[config.mk]
export PLATFORM = ihp-sg13g2
export DESIGN_NAME = ps2_key_decoder
export DESIGN_NICKNAME = d
export VERILOG_FILES = /design/src/rtl/ps2_key_decoder.sv
export SDC_FILE = /design/constraint.sdc
export NUM_CORES = 1
export LEC_CHECK = 0
export ABC_AREA = 1
export BUFFER_PORTS_ARGS = -buffer_cell sg13g2_buf_2
export CORE_MARGIN = 22
export CORE_UTILIZATION = 30
export DETAILED_ROUTE_END_ITERATION = 12
export SYNTH_ARGS = -nofsm -noshare
export SYNTH_HDL_FRONTEND = slang
export SYNTH_SLANG_ARGS = --single-unit
[constraint.sdc]
create_clock -name Clk -period 4.4 [get_ports Clk]
set_clock_uncertainty 0.15 [all_clocks]
set_input_delay 0.44 -clock Clk [delete_from_list [all_inputs] [get_ports Clk]]
set_output_delay 0.44 -clock Clk [all_outputs]
set_load 0.05 [all_outputs]
[src/rtl/ps2_key_decoder.sv]
// PS/2 keyboard receiver: input conditioning, 11-bit frame deframing and
// make/break/extended interpretation into a "last held key" view.
module ps2_key_decoder #(
    parameter int FILTER_LEN     = 8,
    parameter int TIMEOUT_CYCLES = 100000
) (
    input  logic       Clk,
    input  logic       Reset,
    input  logic       PS2_CLK,
    input  logic       PS2_DAT,
    output logic [7:0] keycode,
    output logic       keyPress,
    output logic       keyExtended,
    output logic [7:0] scanByte,
    output logic       scanValid,
    output logic       frameErr
);

    localparam int FCW = $clog2(FILTER_LEN + 1);
    localparam int TCW = $clog2(TIMEOUT_CYCLES + 1);

    typedef enum logic [0:0] {IDLE = 1'b0, RECV = 1'b1} state_t;

    // Odd parity over data plus parity bit, and the stop bit must be high.
    function automatic logic frame_ok(input logic [7:0] data, input logic par, input logic stop);
        return (^{data, par}) & stop;
    endfunction

    // Synchronizers idle high so reset does not fabricate an edge.
    logic           clk_meta_q, clk_sync_q, dat_meta_q, dat_sync_q;
    logic           filt_clk_q, filt_clk_d;
    logic [FCW-1:0] filt_cnt_q, filt_cnt_d;
    logic           fall_s;
    state_t         state_q, state_d;
    logic [3:0]     bit_cnt_q, bit_cnt_d;
    logic [7:0]     data_q, data_d;
    logic           par_q, par_d;
    logic [TCW-1:0] tmo_q, tmo_d;
    logic [7:0]     scan_byte_q, scan_byte_d;
    logic           scan_valid_q, scan_valid_d;
    logic           frame_err_q, frame_err_d;
    logic           brk_q, brk_d, ext_q, ext_d;
    logic [7:0]     keycode_q, keycode_d;
    logic           key_press_q, key_press_d;
    logic           key_ext_q, key_ext_d;

    // State register for synchronizers, filter, frame FSM and key state.
    always_ff @(posedge Clk) begin
        if (Reset) begin
            clk_meta_q   <= 1'b1;
            clk_sync_q   <= 1'b1;
            dat_meta_q   <= 1'b1;
            dat_sync_q   <= 1'b1;
            filt_clk_q   <= 1'b1;
            filt_cnt_q   <= '0;
            state_q      <= IDLE;
            bit_cnt_q    <= 4'd0;
            data_q       <= 8'h00;
            par_q        <= 1'b0;
            tmo_q        <= '0;
            scan_byte_q  <= 8'h00;
            scan_valid_q <= 1'b0;
            frame_err_q  <= 1'b0;
            brk_q        <= 1'b0;
            ext_q        <= 1'b0;
            keycode_q    <= 8'h00;
            key_press_q  <= 1'b0;
            key_ext_q    <= 1'b0;
        end else begin
            clk_meta_q   <= PS2_CLK;
            clk_sync_q   <= clk_meta_q;
            dat_meta_q   <= PS2_DAT;
            dat_sync_q   <= dat_meta_q;
            filt_clk_q   <= filt_clk_d;
            filt_cnt_q   <= filt_cnt_d;
            state_q      <= state_d;
            bit_cnt_q    <= bit_cnt_d;
            data_q       <= data_d;
            par_q        <= par_d;
            tmo_q        <= tmo_d;
            scan_byte_q  <= scan_byte_d;
            scan_valid_q <= scan_valid_d;
            frame_err_q  <= frame_err_d;
            brk_q        <= brk_d;
            ext_q        <= ext_d;
            keycode_q    <= keycode_d;
            key_press_q  <= key_press_d;
            key_ext_q    <= key_ext_d;
        end
    end

    // Glitch filter: accept a new clock level only after it persists; the
    // falling edge is flagged in the cycle the filtered level drops.
    always_comb begin
        filt_clk_d = filt_clk_q;
        filt_cnt_d = '0;
        fall_s     = 1'b0;
        if (clk_sync_q != filt_clk_q) begin
            if (filt_cnt_q == FCW'(FILTER_LEN - 1)) begin
                filt_clk_d = clk_sync_q;
                filt_cnt_d = '0;
                fall_s     = filt_clk_q;
            end else begin
                filt_cnt_d = filt_cnt_q + FCW'(1);
            end
        end else begin
            filt_cnt_d = '0;
        end
    end

    // Frame FSM next state: start bit enters RECV; stop edge or timeout leaves.
    always_comb begin
        state_d = state_q;
        case (state_q)
            IDLE: begin
                if (fall_s && !dat_sync_q) state_d = RECV;
                else                       state_d = IDLE;
            end
            RECV: begin
                if (fall_s && (bit_cnt_q == 4'd9))             state_d = IDLE;
                else if (!fall_s && (tmo_q == TCW'(TIMEOUT_CYCLES - 1))) state_d = IDLE;
                else                                           state_d = RECV;
            end
            default: state_d = IDLE;
        endcase
    end

    // Frame datapath: bit capture, timeout counting, completion pulses.
    always_comb begin
        bit_cnt_d    = bit_cnt_q;
        data_d       = data_q;
        par_d        = par_q;
        tmo_d        = '0;
        scan_byte_d  = scan_byte_q;
        scan_valid_d = 1'b0;
        frame_err_d  = 1'b0;
        case (state_q)
            IDLE: begin
                if (fall_s && !dat_sync_q) begin
                    bit_cnt_d = 4'd0;
                    data_d    = 8'h00;
                    par_d     = 1'b0;
                end else begin
                    bit_cnt_d = bit_cnt_q;
                end
            end
            RECV: begin
                if (fall_s) begin
                    bit_cnt_d = bit_cnt_q + 4'd1;
                    if (bit_cnt_q < 4'd8) begin
                        data_d[bit_cnt_q[2:0]] = dat_sync_q;
                    end else if (bit_cnt_q == 4'd8) begin
                        par_d = dat_sync_q;
                    end else begin
                        bit_cnt_d = 4'd0;
                        if (frame_ok(data_q, par_q, dat_sync_q)) begin
                            scan_valid_d = 1'b1;
                            scan_byte_d  = data_q;
                        end else begin
                            frame_err_d = 1'b1;
                        end
                    end
                end else if (tmo_q == TCW'(TIMEOUT_CYCLES - 1)) begin
                    frame_err_d = 1'b1;
                    bit_cnt_d   = 4'd0;
                end else begin
                    tmo_d = tmo_q + TCW'(1);
                end
            end
            default: bit_cnt_d = 4'd0;
        endcase
    end

    // Protocol layer: prefix flags and the last-held-key view.
    always_comb begin
        brk_d       = brk_q;
        ext_d       = ext_q;
        keycode_d   = keycode_q;
        key_press_d = key_press_q;
        key_ext_d   = key_ext_q;
        if (scan_valid_q) begin
            case (scan_byte_q)
                8'hE0: ext_d = 1'b1;
                8'hF0: brk_d = 1'b1;
                8'h00, 8'hAA, 8'hEE, 8'hFA, 8'hFE, 8'hFF: begin
                    brk_d = 1'b0;
                    ext_d = 1'b0;
                end
                default: begin
                    if (brk_q) begin
                        // Only releasing the key currently shown clears keyPress.
                        if ((scan_byte_q == keycode_q) && (ext_q == key_ext_q)) key_press_d = 1'b0;
                        else                                                    key_press_d = key_press_q;
                    end else begin
                        keycode_d   = scan_byte_q;
                        key_ext_d   = ext_q;
                        key_press_d = 1'b1;
                    end
                    brk_d = 1'b0;
                    ext_d = 1'b0;
                end
            endcase
        end else if (frame_err_q) begin
            brk_d = 1'b0;
            ext_d = 1'b0;
        end else begin
            brk_d = brk_q;
        end
    end

    assign keycode     = keycode_q;
    assign keyPress    = key_press_q;
    assign keyExtended = key_ext_q;
    assign scanByte    = scan_byte_q;
    assign scanValid   = scan_valid_q;
    assign frameErr    = frame_err_q;

endmodule

# Word level (Yosys, flattened, before mapping)
# Cells that the tools add are included.
op_classes:
  add_sub_neg: 3
  order_cmp: 3
  eq_ne: 23
  n_mux: 37
  bitwise: 8
  reduce_logical: 24
ops:
  columns: ["cell", "n"]
  rows:
  - ["8-bit equality test (second input constant)", 7]
  - ["8-bit two-way mux", 3]
  - ["1-bit two-way mux", 21]
  - ["4-bit two-way mux", 5]
  - ["17-bit by 1-bit adder with 17-bit output (second input constant)", 1]
  - ["17-bit equality test (second input constant)", 1]
  - ["8-bit case mux with 2 select lines", 1]
  - ["2-bit inequality test (second input constant)", 5]
  - ["3-bit AND reduction", 3]
  - ["9-bit XOR reduction", 1]
  - ["4-bit by 1-bit adder with 4-bit output (second input constant)", 2]
  - ["8-bit bitwise mux", 1]
  - ["4-bit equality test (second input constant)", 2]
  - ["8-bit equality test", 1]
  - ["8-bit logical NOT", 1]
  - ["1-bit case mux with 2 select lines", 4]
  - ["4-bit case mux with 2 select lines", 1]
  - ["2-bit AND reduction", 4]
  - ["8-bit OR reduction", 1]
  - ["1-bit inverter", 7]
  - ["2-bit by 1-bit inequality test with 1-bit output (second input constant)", 3]
  - ["1-bit logical AND", 5]
  - ["5-bit AND reduction", 1]
  - ["5-bit OR reduction", 1]
  - ["15 further kinds", 16]
word_totals:
  register_bits: 62
  input_bits: 4
  out_inout_bits: 20
  word_cells: 117

# Depth between registers and ports, before layout
# Gate-level depths: netlist of run 1.
depth:
  ltp_word: 8
  ltp_mapped: 13
  depth_no_buf: 12

# Worst setup path after synthesis of run 1
# No wires, ideal clock.
synth_timing:
  path_kind: "register to register"
  start: "register scan_byte_q[4] (netlist: scanByte[4])"
  end: "register key_press_q (netlist: keyPress)"
  setup_ns: 0.126
  arrival_ns: 1.279
  required_time_ns: 4.124
  path_slack_ns: 2.846
  path_stages_with_launch: 11
  path_buffers: 1
  period_less_slack_ns: 1.554
  path_cell_list: "dfrbpq_1 > inv_1 > nand3_1 > nor2_1 > o21ai_1 > nand4_1 > nand2b_1 > nor2_2 > buf_1 > inv_1 > a21oi_1"
synth_between:
  elab_chain_len: 4
  elab_cells_between_ends: 14
  classes_between: "9 x eq/ne; 1 x bitwise; 4 x reduce/logical"
synth_rtl:
  columns: ["element", "line_no", "text"]
  rows:
  - ["start: declaration", "39", "logic [7:0] scan_byte_q, scan_byte_d;"]
  - ["start signal: assignment", "81", "scan_byte_q <= scan_byte_d;"]
  - ["8-bit equality test (tied with other cells)", "182", "case (scan_byte_q)"]
  - ["8-bit OR reduction (no line) / 1-bit logical AND (equally long branches)", null, null]
  - ["1-bit inverter (no line) / 2-bit by 1-bit inequality test with 1-bit output (equally long branches)", null, null]
  - ["3-bit AND reduction (no line) (*)", null, null]
  - ["end signal: assignment", "87", "key_press_q <= key_press_d;"]
  - ["end: declaration", "44", "logic key_press_q, key_press_d;"]
# Every way passes the cells marked *; elsewhere a longest branch is shown, timed or not.
# A chain may end at the register's enable or synchronous reset.

# Worst setup path in the final report of run 1
layout_timing:
  start: "register filt_cnt_q[0]"
  end: "register scan_byte_q[1] (netlist: scanByte[1])"
layout_between:
  elab_chain_len: 4
layout_rtl:
  columns: ["element", "line_no", "text"]
  rows:
  - ["start: declaration", "32", "logic [FCW-1:0] filt_cnt_q, filt_cnt_d;"]
  - ["start signal: assignment", "75", "filt_cnt_q <= filt_cnt_d;"]
  - ["4-bit by 3-bit equality test with 1-bit output", "99", "if (filt_cnt_q == FCW'(FILTER_LEN - 1)) begin"]
  - ["1-bit two-way mux", "99", null]
  - ["1-bit two-way mux", "98", "if (clk_sync_q != filt_clk_q) begin"]
  - ["5-bit AND reduction (no line)", null, null]
# Every way passes these cells.

==> results.md, run 1 <==
* Initial Utilization at 30.88%
* Crit path launch: filt_cnt_q[0]$_SDFF_PP0_
* Max Buffers Root-to-Sink at 2
* Place WS at between 2 and 3 ns
* Reg area at 3037 um2
* Slowest CP cell: dfrbpq_1
* Hold Startpoint: dat_meta_q$_SDFF_PP1_
* Wire per inst at 18.93 um
* Static Leak at 0.7329 uW
* Cell area after layout at 6595 um2
* Antenna violations before repair at 0
* Pwr/cell area at ~180 nW/um2
* Final Hold Viols at 0
* Via count at approximately 2500
* Antenna Violating Nets Remaining at 0
* Grt ovf at 0
* Fillcell total at between 1000 and 1500
* Failing checks: max-fanout violations
* First-pass GRT wire length at ~15000 um
* Ant diodes at 0
* Seq cells post-synth at 62
* Unrepaired setup endpoints after global routing: false
* Mux cell area share after synthesis at 0%
* Total Wirelength at 8687 um
* Cell count after synthesis at about 350
* Worst Hold Slack at about 0.12 ns
* Clock latency at the later pin of the worst-skew pair at 0.33 ns
* Max-cap violations at 0
* Reg-to-Reg Start: filt_cnt_q[0]$_SDFF_PP0_
* Final nets at about 460
* CORE AREA at 17910 um2
* Chip width at 179.8 um
* CTS Hold Buffers Added at 0
* CP max stage delay at 0.20 ns
* Max_slew headroom at 86.19%
* IO buf count at 23
* Clock period minus worst slack at 1.822 ns
* Total negative setup slack at 0 ns
* Total GRT Usage at 3.999%
* CP bufs+invs at 3
* CTS tree: done
* Total CTS buffers at 17
* Drt first pass iters at 4
* Crit-path cells: nand2_1, nor3_1, nand2b_1, nor2b_1, inv_2, nor3_1, and2_1, nand2_2, buf_1, buf_1, o21ai_1, a21oi_1
* Setup CP Type: reg2reg
* Post-Syn Area per Cell at 15.62 um2
* Htree depth at 4
* WP data required at ~4.5 ns
* Area delta synth->final at 19.26%
* Placed Area at 6193 um2
* Clk slew on worst S/H paths at 0.03 ns
* Main combinational cell family by area after synthesis: simple AND/OR/NAND/NOR gates
* CTS resizes at 0
* Drt drc at 0
* RD Place Congestion at 0.4531
* Area of the multi-input gates at 2168 um2
* Share of cells above drive strength 1 at 11.33%
* Post-CTS setup buffers at 0
* Count of pins over their slew limit at 0
* Vias in the first global route at 2519
* Worst reg2reg setup slack at around 2.6 ns
* Crit path launch type: register
* Synth cell types at 27
* Worst setup EP type: register
* Fmax at 548.7 MHz
* IO Count at 24
* Sequential-to-total area share from yosys stat at 54.92%
* Max-fanout violation count at 1
* Iteration-0 DRC Markers at 85
* VDD IR max at 2.698 mV
* N_taps at 0
* CP arrival at roughly 1.9 ns
* Xor and xnor area share after synthesis at under 10%
* Final worst setup slack at 2.578 ns
* Commonest cells after routing, fill and taps aside: 62 x dfrbpq_1, 62 x tiehi, 45 x inv_1
* Root Buffer: buf_4
* Final total power at 1209 uW
* Post-DP HPWL at 6677 um
* Measured slew at the worst slew-check pin at about 0.35 ns
* Largest net degree at the start of global routing at 17
* Row count at 35
* YS warnings at 1
* Complex-gate fraction of the synthesized area at 13.45%
* Die area at 32320 um2
* Die span in y at 179.8 um
* Period utilisation layout at 41.42%
* Clock sinks at 62
* Setup violators final at 0
* CP top delay family: simple AND/OR/NAND/NOR gates
* Status: finished with violations
* Mapped Area at approximately 5500 um2
* Crit path max fanout at 8
* Vias per Instance at 5.381
* Simple-Gate Fraction of Synth Area at 22.08%
* Hold Crit Class: reg2reg
-- metal layers --
layer,global-route usage (%),routed length (um),vias up,part of all wire (%)
Metal2,10.69,5085,1060,59
Metal4,0,84,2,0.97
Metal3,5.880,3514,33,40
Metal1,-,-,1375,-
Metal5,0,2,-,0.023
-- through the flow --
step,utilization (%),std cells
floorplan,-,415
global placement,34.58,440
detailed placement,34.58,440
CTS,36.83,459
global route,36.83,459
finish,36.83,459
-- cell families after synthesis --
| family | after synthesis |
|---|---|
| other | 1 |
| DFF | 62 |
| buffers and inverters | 54 |
| and+or+nand+nor | 143 |
| xor gates and xnor gates | 14 |
| AOI/OAI and AO/OA | 80 |
-- state kept, by name, summed over array words and instances (netlist names) --
register,cells
par_q,1
keyExtended,1
filt_clk_q,1
dat_sync_q,1
scanByte,8
dat_meta_q,1
tmo_q,17
clk_sync_q,1
scanValid,1
bit_cnt_q,4
brk_q,1
keyPress,1
data_q,8
frameErr,1
state_q,1
filt_cnt_q,4
clk_meta_q,1
ext_q,1
keycode,8
-- synth_stat cells, drive strengths merged --
cell / number / area share [%]
nand2: 44 / 6.0
a21oi: 37 / 6.1
a21o: 2 / 0.46
o21ai: 37 / 6.1
a22oi: 3 / 0.59
xor2: 6 / 1.6
a221oi: 1 / 0.26
tiehi: 1 / 0.13
inv: 45 / 4.5
nor2: 37 / 4.9
nand3: 6 / 0.98
nor2b: 6 / 1.1
xnor2: 8 / 2.1
nand2b: 9 / 1.6
nor4: 6 / 1.2
dfrbpq: 62 / 55
nor3: 27 / 4.8
and2: 2 / 0.33
buf: 9 / 1.2
nand4: 6 / 1.2
-- where the power goes --
| part | internal, uW | switching, uW | total [uW] |
|---|---|---|---|
| combinational | 3.00 | 11.0 | 14.0 |
| clock | 275 | 159 | 434 |
| sequential | 760 | 0.538 | 760 |
-- worst paths after layout --
| kind | cells past startpoint | to |
|---|---|---|
| setup / recovery | 12 | scanByte[1]$_SDFFE_PP0P_ |
| hold / removal | 1 | dat_sync_q$_SDFF_PP1_ |
| setup reg to reg | 12 | scanByte[1]$_SDFFE_PP0P_ |
| hold reg to reg | 1 | dat_sync_q$_SDFF_PP1_ |
-- layout make-up --
cell class | count | area share, %
Clock buffer | 17 | 5.942
Clock inverter | 2 | 0.1651
Inverter | 45 | 3.769
Multi-Input combinational cell | 237 | 32.87
Sequential cell | 62 | 46.05
Tie cell | 62 | 6.823
Timing Repair Buffer | 34 | 4.374
(Power assumes the default switching activity.)
==> inputs of run 2 (changes only) <==
==> constraint.sdc (replaced) <==
create_clock -name Clk -period 1.53 [get_ports Clk]
set_clock_uncertainty 0.15 [all_clocks]
set_input_delay 0.153 -clock Clk [delete_from_list [all_inputs] [get_ports Clk]]
set_output_delay 0.153 -clock Clk [all_outputs]
set_load 0.05 [all_outputs]
==> results.md, run 2 (synthesis gave the netlist of run 1 again) <==
* Setup violators final at 0
* IO Count at 24
* Measured slew at the worst slew-check pin at 0.2312 ns
* Reg-to-Reg Start: tmo_q[0]$_SDFF_PP0_
* Commonest non-fill, non-tap cell in the layout: tiehi
* Initial Utilization at a little under a third
* CORE AREA at 17910 um2
* Commonest cells after routing, fill and taps aside: 62 x tiehi, 55 x dfrbpq_1, 44 x inv_1
* Largest net degree at the start of global routing at 17
* Count of pins over their slew limit at 0
* Max-fanout violation count at 1
* Biggest register: tmo_q
* Iteration-0 DRC Markers at 126
* Ant diodes at 0
* Max Buffers Root-to-Sink at 2
* Int Pwr at between 3000 and 4000 uW
* Fmax at 683.2 MHz
* Antenna Violating Nets Remaining at 0
* N_taps at 0
* Grt ovf at 0
* Place WS at -0.02143 ns
* Drt drc at 0
* IO buf count at 23
* Total Wirelength at 9290 um
* Status: finished with violations
* Vias in the first global route at ~2600
* Drt first pass iters at 4
* Failing checks: max-fanout violations
* Max_slew headroom at 90.78%
* Clk slew on worst S/H paths at 0.03 ns
* Worst Hold Slack at 0.1124 ns
* Unrepaired setup endpoints after global routing: true
* Clock sinks at 62
* Worst hold endpoint: filt_cnt_q[0]$_SDFF_PP0_
* Period utilisation layout at 95.66%
* Fillcell total at 1143
* Metal2 usage at 11.19%
* Clock period minus worst slack at 1.464 ns
* Hold Startpoint: filt_cnt_q[0]$_SDFF_PP0_
* CP max stage delay at ~0.19 ns
* Final nets at 490
* Placed Area at ~6300 um2
* Max reg flops at 17
* Chip width at around 180 um
* Root Buffer: buf_4
* First-pass GRT wire length at 15090 um
* Sequential cell fraction of total power at 61.0%
* CP arrival at approximately 1.5 ns
* Crit path launch type: register
* CP bufs+invs at 0
* Total CTS buffers at 17
* Share of cells above drive strength 1 at 15.29%
* Antenna violations before repair at 0
* Cell area after layout at 7011 um2
* Htree depth at 4
* GRT busiest layer: Metal2
* Row count at 35
* Pwr/cell area at 511.1 nW/um2
* Routing usage on Metal4 at 0%
* Critical Path Most Common Cell: nor3_2
* Crit-path cells: nand2_2, nor3_2, nand4_1, nor3_2, nand4_1, nor3_2, nand2_2, nand2b_2, nor2b_2
* Sw frac at roughly 14%
* Static Leak at 0.7075 uW
* Clock latency at the later pin of the worst-skew pair at 0.33 ns
* Final worst setup slack at around 0.066 ns
* WP data required at 1.59 ns
* Final Hold Viols at 0
* Hold Crit Class: reg2reg
* Hold path cells at 1
* Via count at about 2600
* Crit path max fanout at 4
* Switching power at 514.2 uW
* Slowest CP cell: dfrbpq_2
* Routing usage on Metal3 at between 6 and 7%
* Max-cap violations at 0
* Setup CP Type: reg2reg
* Vias per Instance at 5.173
* Wire per inst at 18.69 um
* Die span in y at 179.8 um
* R2r endpoint: tmo_q[16]$_SDFF_PP0_
* VDD IR max at 5.011 mV
* Worst reg2reg setup slack at 0.07 ns
* Area of the multi-input gates at 2235 um2
* Reg area at 3050 um2
* Post-DP HPWL at just over 7000 um
* CTS tree: done
* Clock power frac at between 30 and 40%
* Worst reg2reg path depth at 9
* RD Place Congestion at 0.4614
* Die area at 32320 um2
* CP top delay family: simple AND/OR/NAND/NOR gates
* Worst setup EP type: register
* Area delta synth->final at 26.77%
* Total GRT Usage at 4.164%
* Logic pwr share at under 10%
==> run 2: stage by stage <==
| step | cells | TNS, ns | total power, uW | util (%) |
|---|---|---|---|---|
| after floorplan | 415 | 0 | 2237 | - |
| after global placement | 458 | 0 | 2245 | 35.44 |
| after detailed placement | 458 | -0.04479 | 2246 | 35.44 |
| after CTS | 491 | 0 | 3619 | 38.50 |
| after global routing | 497 | -0.2043 | 3709 | 39.15 |
| final | 497 | 0 | 3584 | 39.15 |
==> run 2: power by group through the flow <==
stage / Sequential [uW] / Combinational (uW) / Clock (uW)
5_1_grt: 2180 / 52.6 / 1470
4_1_cts: 2190 / 42.6 / 1390
3_5_place_dp: 2210 / 38.1 / 0
2_1_floorplan: 2210 / 29.9 / 0
3_3_place_gp: 2210 / 37.2 / 0
6_report: 2190 / 44.9 / 1350
==> run 2: how the worst max path moves through the flow <==
stage / start / to / slack [ns] / cells past startpoint
6_report: tmo_q[0]$_SDFF_PP0_ / tmo_q[16]$_SDFF_PP0_ / 0.07 / 9
5_1_grt: tmo_q[0]$_SDFF_PP0_ / tmo_q[16]$_SDFF_PP0_ / -0.07 / 9
4_1_cts: filt_cnt_q[0]$_SDFF_PP0_ / data_q[1]$_SDFFE_PP0P_ / 0.03 / 11
3_5_place_dp: filt_cnt_q[0]$_SDFF_PP0_ / scanByte[2]$_SDFFE_PP0P_ / -0.02 / 11
3_3_place_gp: filt_cnt_q[0]$_SDFF_PP0_ / data_q[3]$_SDFFE_PP0P_ / 0.03 / 12
2_1_floorplan: tmo_q[0]$_SDFF_PP0_ / tmo_q[16]$_SDFF_PP0_ / 0.03 / 9
==> run 2: what timing repair did <==
item / 4_1_cts / 5_1_grt
setup buffers: 0 / 6
resized for setup: 3 / 18
endpoints found under the hold margin: 7 / 0
hold buffers: 3 / 0
endpoints found under the setup margin: 8 / 41
pin swaps: 0 / 3
==> run 2: per-layer routing <==
layer   wire [um]  share of wire [%]
Metal2       5373                 58
Metal3       3680                 40
Metal4        236                2.5
Metal5          0                  0
==> run 2: cell type report <==
| type | count | area share (%) |
|---|---|---|
| Clock inverter | 2 | 0.1553 |
| Clock buffer | 28 | 6.729 |
| Sequential cell | 62 | 43.50 |
| Tie cell | 62 | 6.418 |
| Timing Repair Buffer | 61 | 7.686 |
| Multi-Input combinational cell | 237 | 31.88 |
| Inverter | 45 | 3.623 |
==> inputs of run 3 (changes only) <==
--- a/config.mk
+++ b/config.mk
@@ -5,7 +5,6 @@
 export SDC_FILE = /design/constraint.sdc
 export NUM_CORES = 1
 export LEC_CHECK = 0
-export ABC_AREA = 1
 export BUFFER_PORTS_ARGS = -buffer_cell sg13g2_buf_2
 export CORE_MARGIN = 22
 export CORE_UTILIZATION = 30
==> constraint.sdc (replaced) <==
create_clock -name Clk -period 1.53 [get_ports Clk]
set_clock_uncertainty 0.15 [all_clocks]
set_input_delay 0.153 -clock Clk [delete_from_list [all_inputs] [get_ports Clk]]
set_output_delay 0.153 -clock Clk [all_outputs]
set_load 0.01 [all_outputs]
==> results.md, run 3 <==
* Vias in the first global route at 2683
* Period utilisation layout at 92.10%
* Wire per inst at 20.09 um
* Grt ovf at 0
* Total Wirelength at roughly 9700 um
* Final Instance Count excl. Fillers at 483
* Placed insts at 456
* Worst setup EP type: register
* Drt drc at 0
* Clock period minus worst slack at 1.409 ns
* Area delta synth->final at 27.99%
* Synth cell types at 29
* Die area at 33650 um2
* Total GRT Usage at 4.082%
* IO Count at 24
* YS warnings at 1
* Unrepaired setup endpoints after global routing: false
* Worst Hold Slack at between 0.02 and 0.025 ns
* Status: finished with violations
* Max reg flops at 17
* Mapped Area at 5833 um2
* Root Buffer: buf_8
* Static Leak at 0.7529 uW
* Most used DFF post-synth: dfrbpq_1
* N_taps at 0
* Row count at 36
* Top-area cell type share of the netlist area at a little over half
* Drt first pass iters at 4
* Crit path max fanout at 8
* Fillcell total at 1198
* Measured slew at the worst slew-check pin at 0.2394 ns
* Commonest cells after routing, fill and taps aside: 62 x dfrbpq_1, 62 x tiehi, 42 x nor2_1
* Hold Crit Class: in2reg
* First-pass GRT wire length at 16030 um
* Final Hold Viols at 0
* Max-fanout violation count at 1
* Area leader, netlist: dfrbpq_1
* Clk slew on worst S/H paths at 0.03 ns
* Fin util at between 30% and 40%
* Top-count cell post-synth: dfrbpq_1
* Via count at 2694
* Placed Area at 6603 um2
* Ant diodes at 0
* Chip width at around 180 um
* VDD IR max at roughly 13 mV
* Failing checks: max-fanout violations
* Clock latency at the later pin of the worst-skew pair at 0.29 ns
* Total negative setup slack at 0 ns
* Setup violators final at 0
* Post-DP HPWL at 7352 um
* Total CTS buffers at 17
* Post-Syn Area per Cell at 16.48 um2
* IO buf count at 23
* Crit path launch type: register
* CP arrival at 1.43 ns
* Cell area after layout at 7466 um2
* Antenna Violating Nets Remaining at 0
* Cell count after synthesis at 354
* Seq cells post-synth at between 60 and 70
* Iteration-0 DRC Markers at between 90 and 100
* CTS tree: done
* Sequential-to-total area share from yosys stat at 52.07%
* Final nets at 487
* Pwr/cell area at just under 600 nW/um2
* Die span in y at 183.4 um
* Post-synth top cells: 62 x dfrbpq_1, 42 x nor2_1, 32 x a21oi_1
* Max-cap violations at 0
* Share of cells above drive strength 1 at around a tenth
* RD Place Congestion at 0.4892
* Biggest register: tmo_q
* WP data required at ~1.6 ns
* Fmax at just over 700 MHz
* CORE AREA at 18940 um2
* Setup CP Type: reg2reg
* Synth area leaders: dfrbpq_1 52%, xnor2_1 5.7%, nor2_1 5.2%, a21oi_1 5.0%, o21ai_1 4.2%
* Clock sinks at 62
* Count of pins over their slew limit at 0
* Initial Utilization at 30.80%
* Antenna violations before repair at 0
* Largest net degree at the start of global routing at 17
* Htree depth at 4
* Vias per Instance at 5.578
* Max_slew headroom at 90.45%
* Max Buffers Root-to-Sink at 2
run 3: timing repair:
action,4_1_cts,5_1_grt
setup buffers,0,7
endpoints found under the hold margin,2,0
endpoints found under the setup margin,0,21
hold buffers,2,0
resized for setup,0,3
run 3: cells by family (layout without fill, tap and decap cells):
family / Yosys count / in the layout / share of synthesized area, %
DFF: 62 / 62 / 52.07
xor gates and xnor gates: 37 / 37 / 9.207
buffers and inverters: 23 / 91 / 2.862
AOI/OAI and AO/OA: 69 / 69 / 11.19
and+or+nand+nor: 162 / 162 / 24.54
other: 1 / 62 / 0.1244
run 3: metrics by stage:
| stage | power, uW | setup slack (ns) |
|---|---|---|
| after floorplan | 2234 | 0.1135 |
| after global placement | 2244 | 0.07103 |
| after detailed placement | 2244 | 0.04671 |
| after CTS | 4411 | 0.04103 |
| after global routing | 4476 | 0.004139 |
| final | 4372 | 0.1209 |
run 3: area by class of cell:
type	instances	area (um2)	share of cell area [%]
Clock buffer	17	749.3	10.04
Timing Repair Buffer	62	542.5	7.266
Multi-Input combinational cell	268	2622	35.12
Inverter	10	54.43	0.7290
Sequential cell	62	3037	40.68
Clock inverter	2	10.89	0.1458
Tie cell	62	450.0	6.027
run 3: path summary, 6_finish.rpt:
check,startpoint,cells after the start,slack [ns],end
min reg2reg,dat_meta_q$_SDFF_PP1_,1,0.13,dat_sync_q$_SDFF_PP1_
max,scanByte[1]$_SDFFE_PP0P_,7,0.12,keycode[6]$_SDFFE_PP0P_
min,Reset,3,0.02,filt_clk_q$_SDFFE_PP1P_
max reg2reg,scanByte[1]$_SDFFE_PP0P_,7,0.12,keycode[6]$_SDFFE_PP0P_
run 3: power by group:
group          internal (uW)  switching (uW)
registers               2190            2.33
clock network           1560             577
logic                   9.66            30.9
total                   3760             610
run 3: critical path, cell delays in order (launching register included):
cell	delay [ns]
dfrbpq_1	0.26
nor4_1	0.11
a21oi_1	0.08
a21oi_1	0.11
nor3_2	0.24
buf_2	0.18
nand2b_1	0.09
a21oi_1	0.07
run 3: per-layer routing:
layer / global-route usage, % / wire [um] / vias up
Metal1: - / - / 1456
Metal2: 10.27 / 5113 / 1166
Metal3: 6.419 / 4212 / 69
Metal4: 0.09401 / 363 / 3
Metal5: 0 / 13 / -
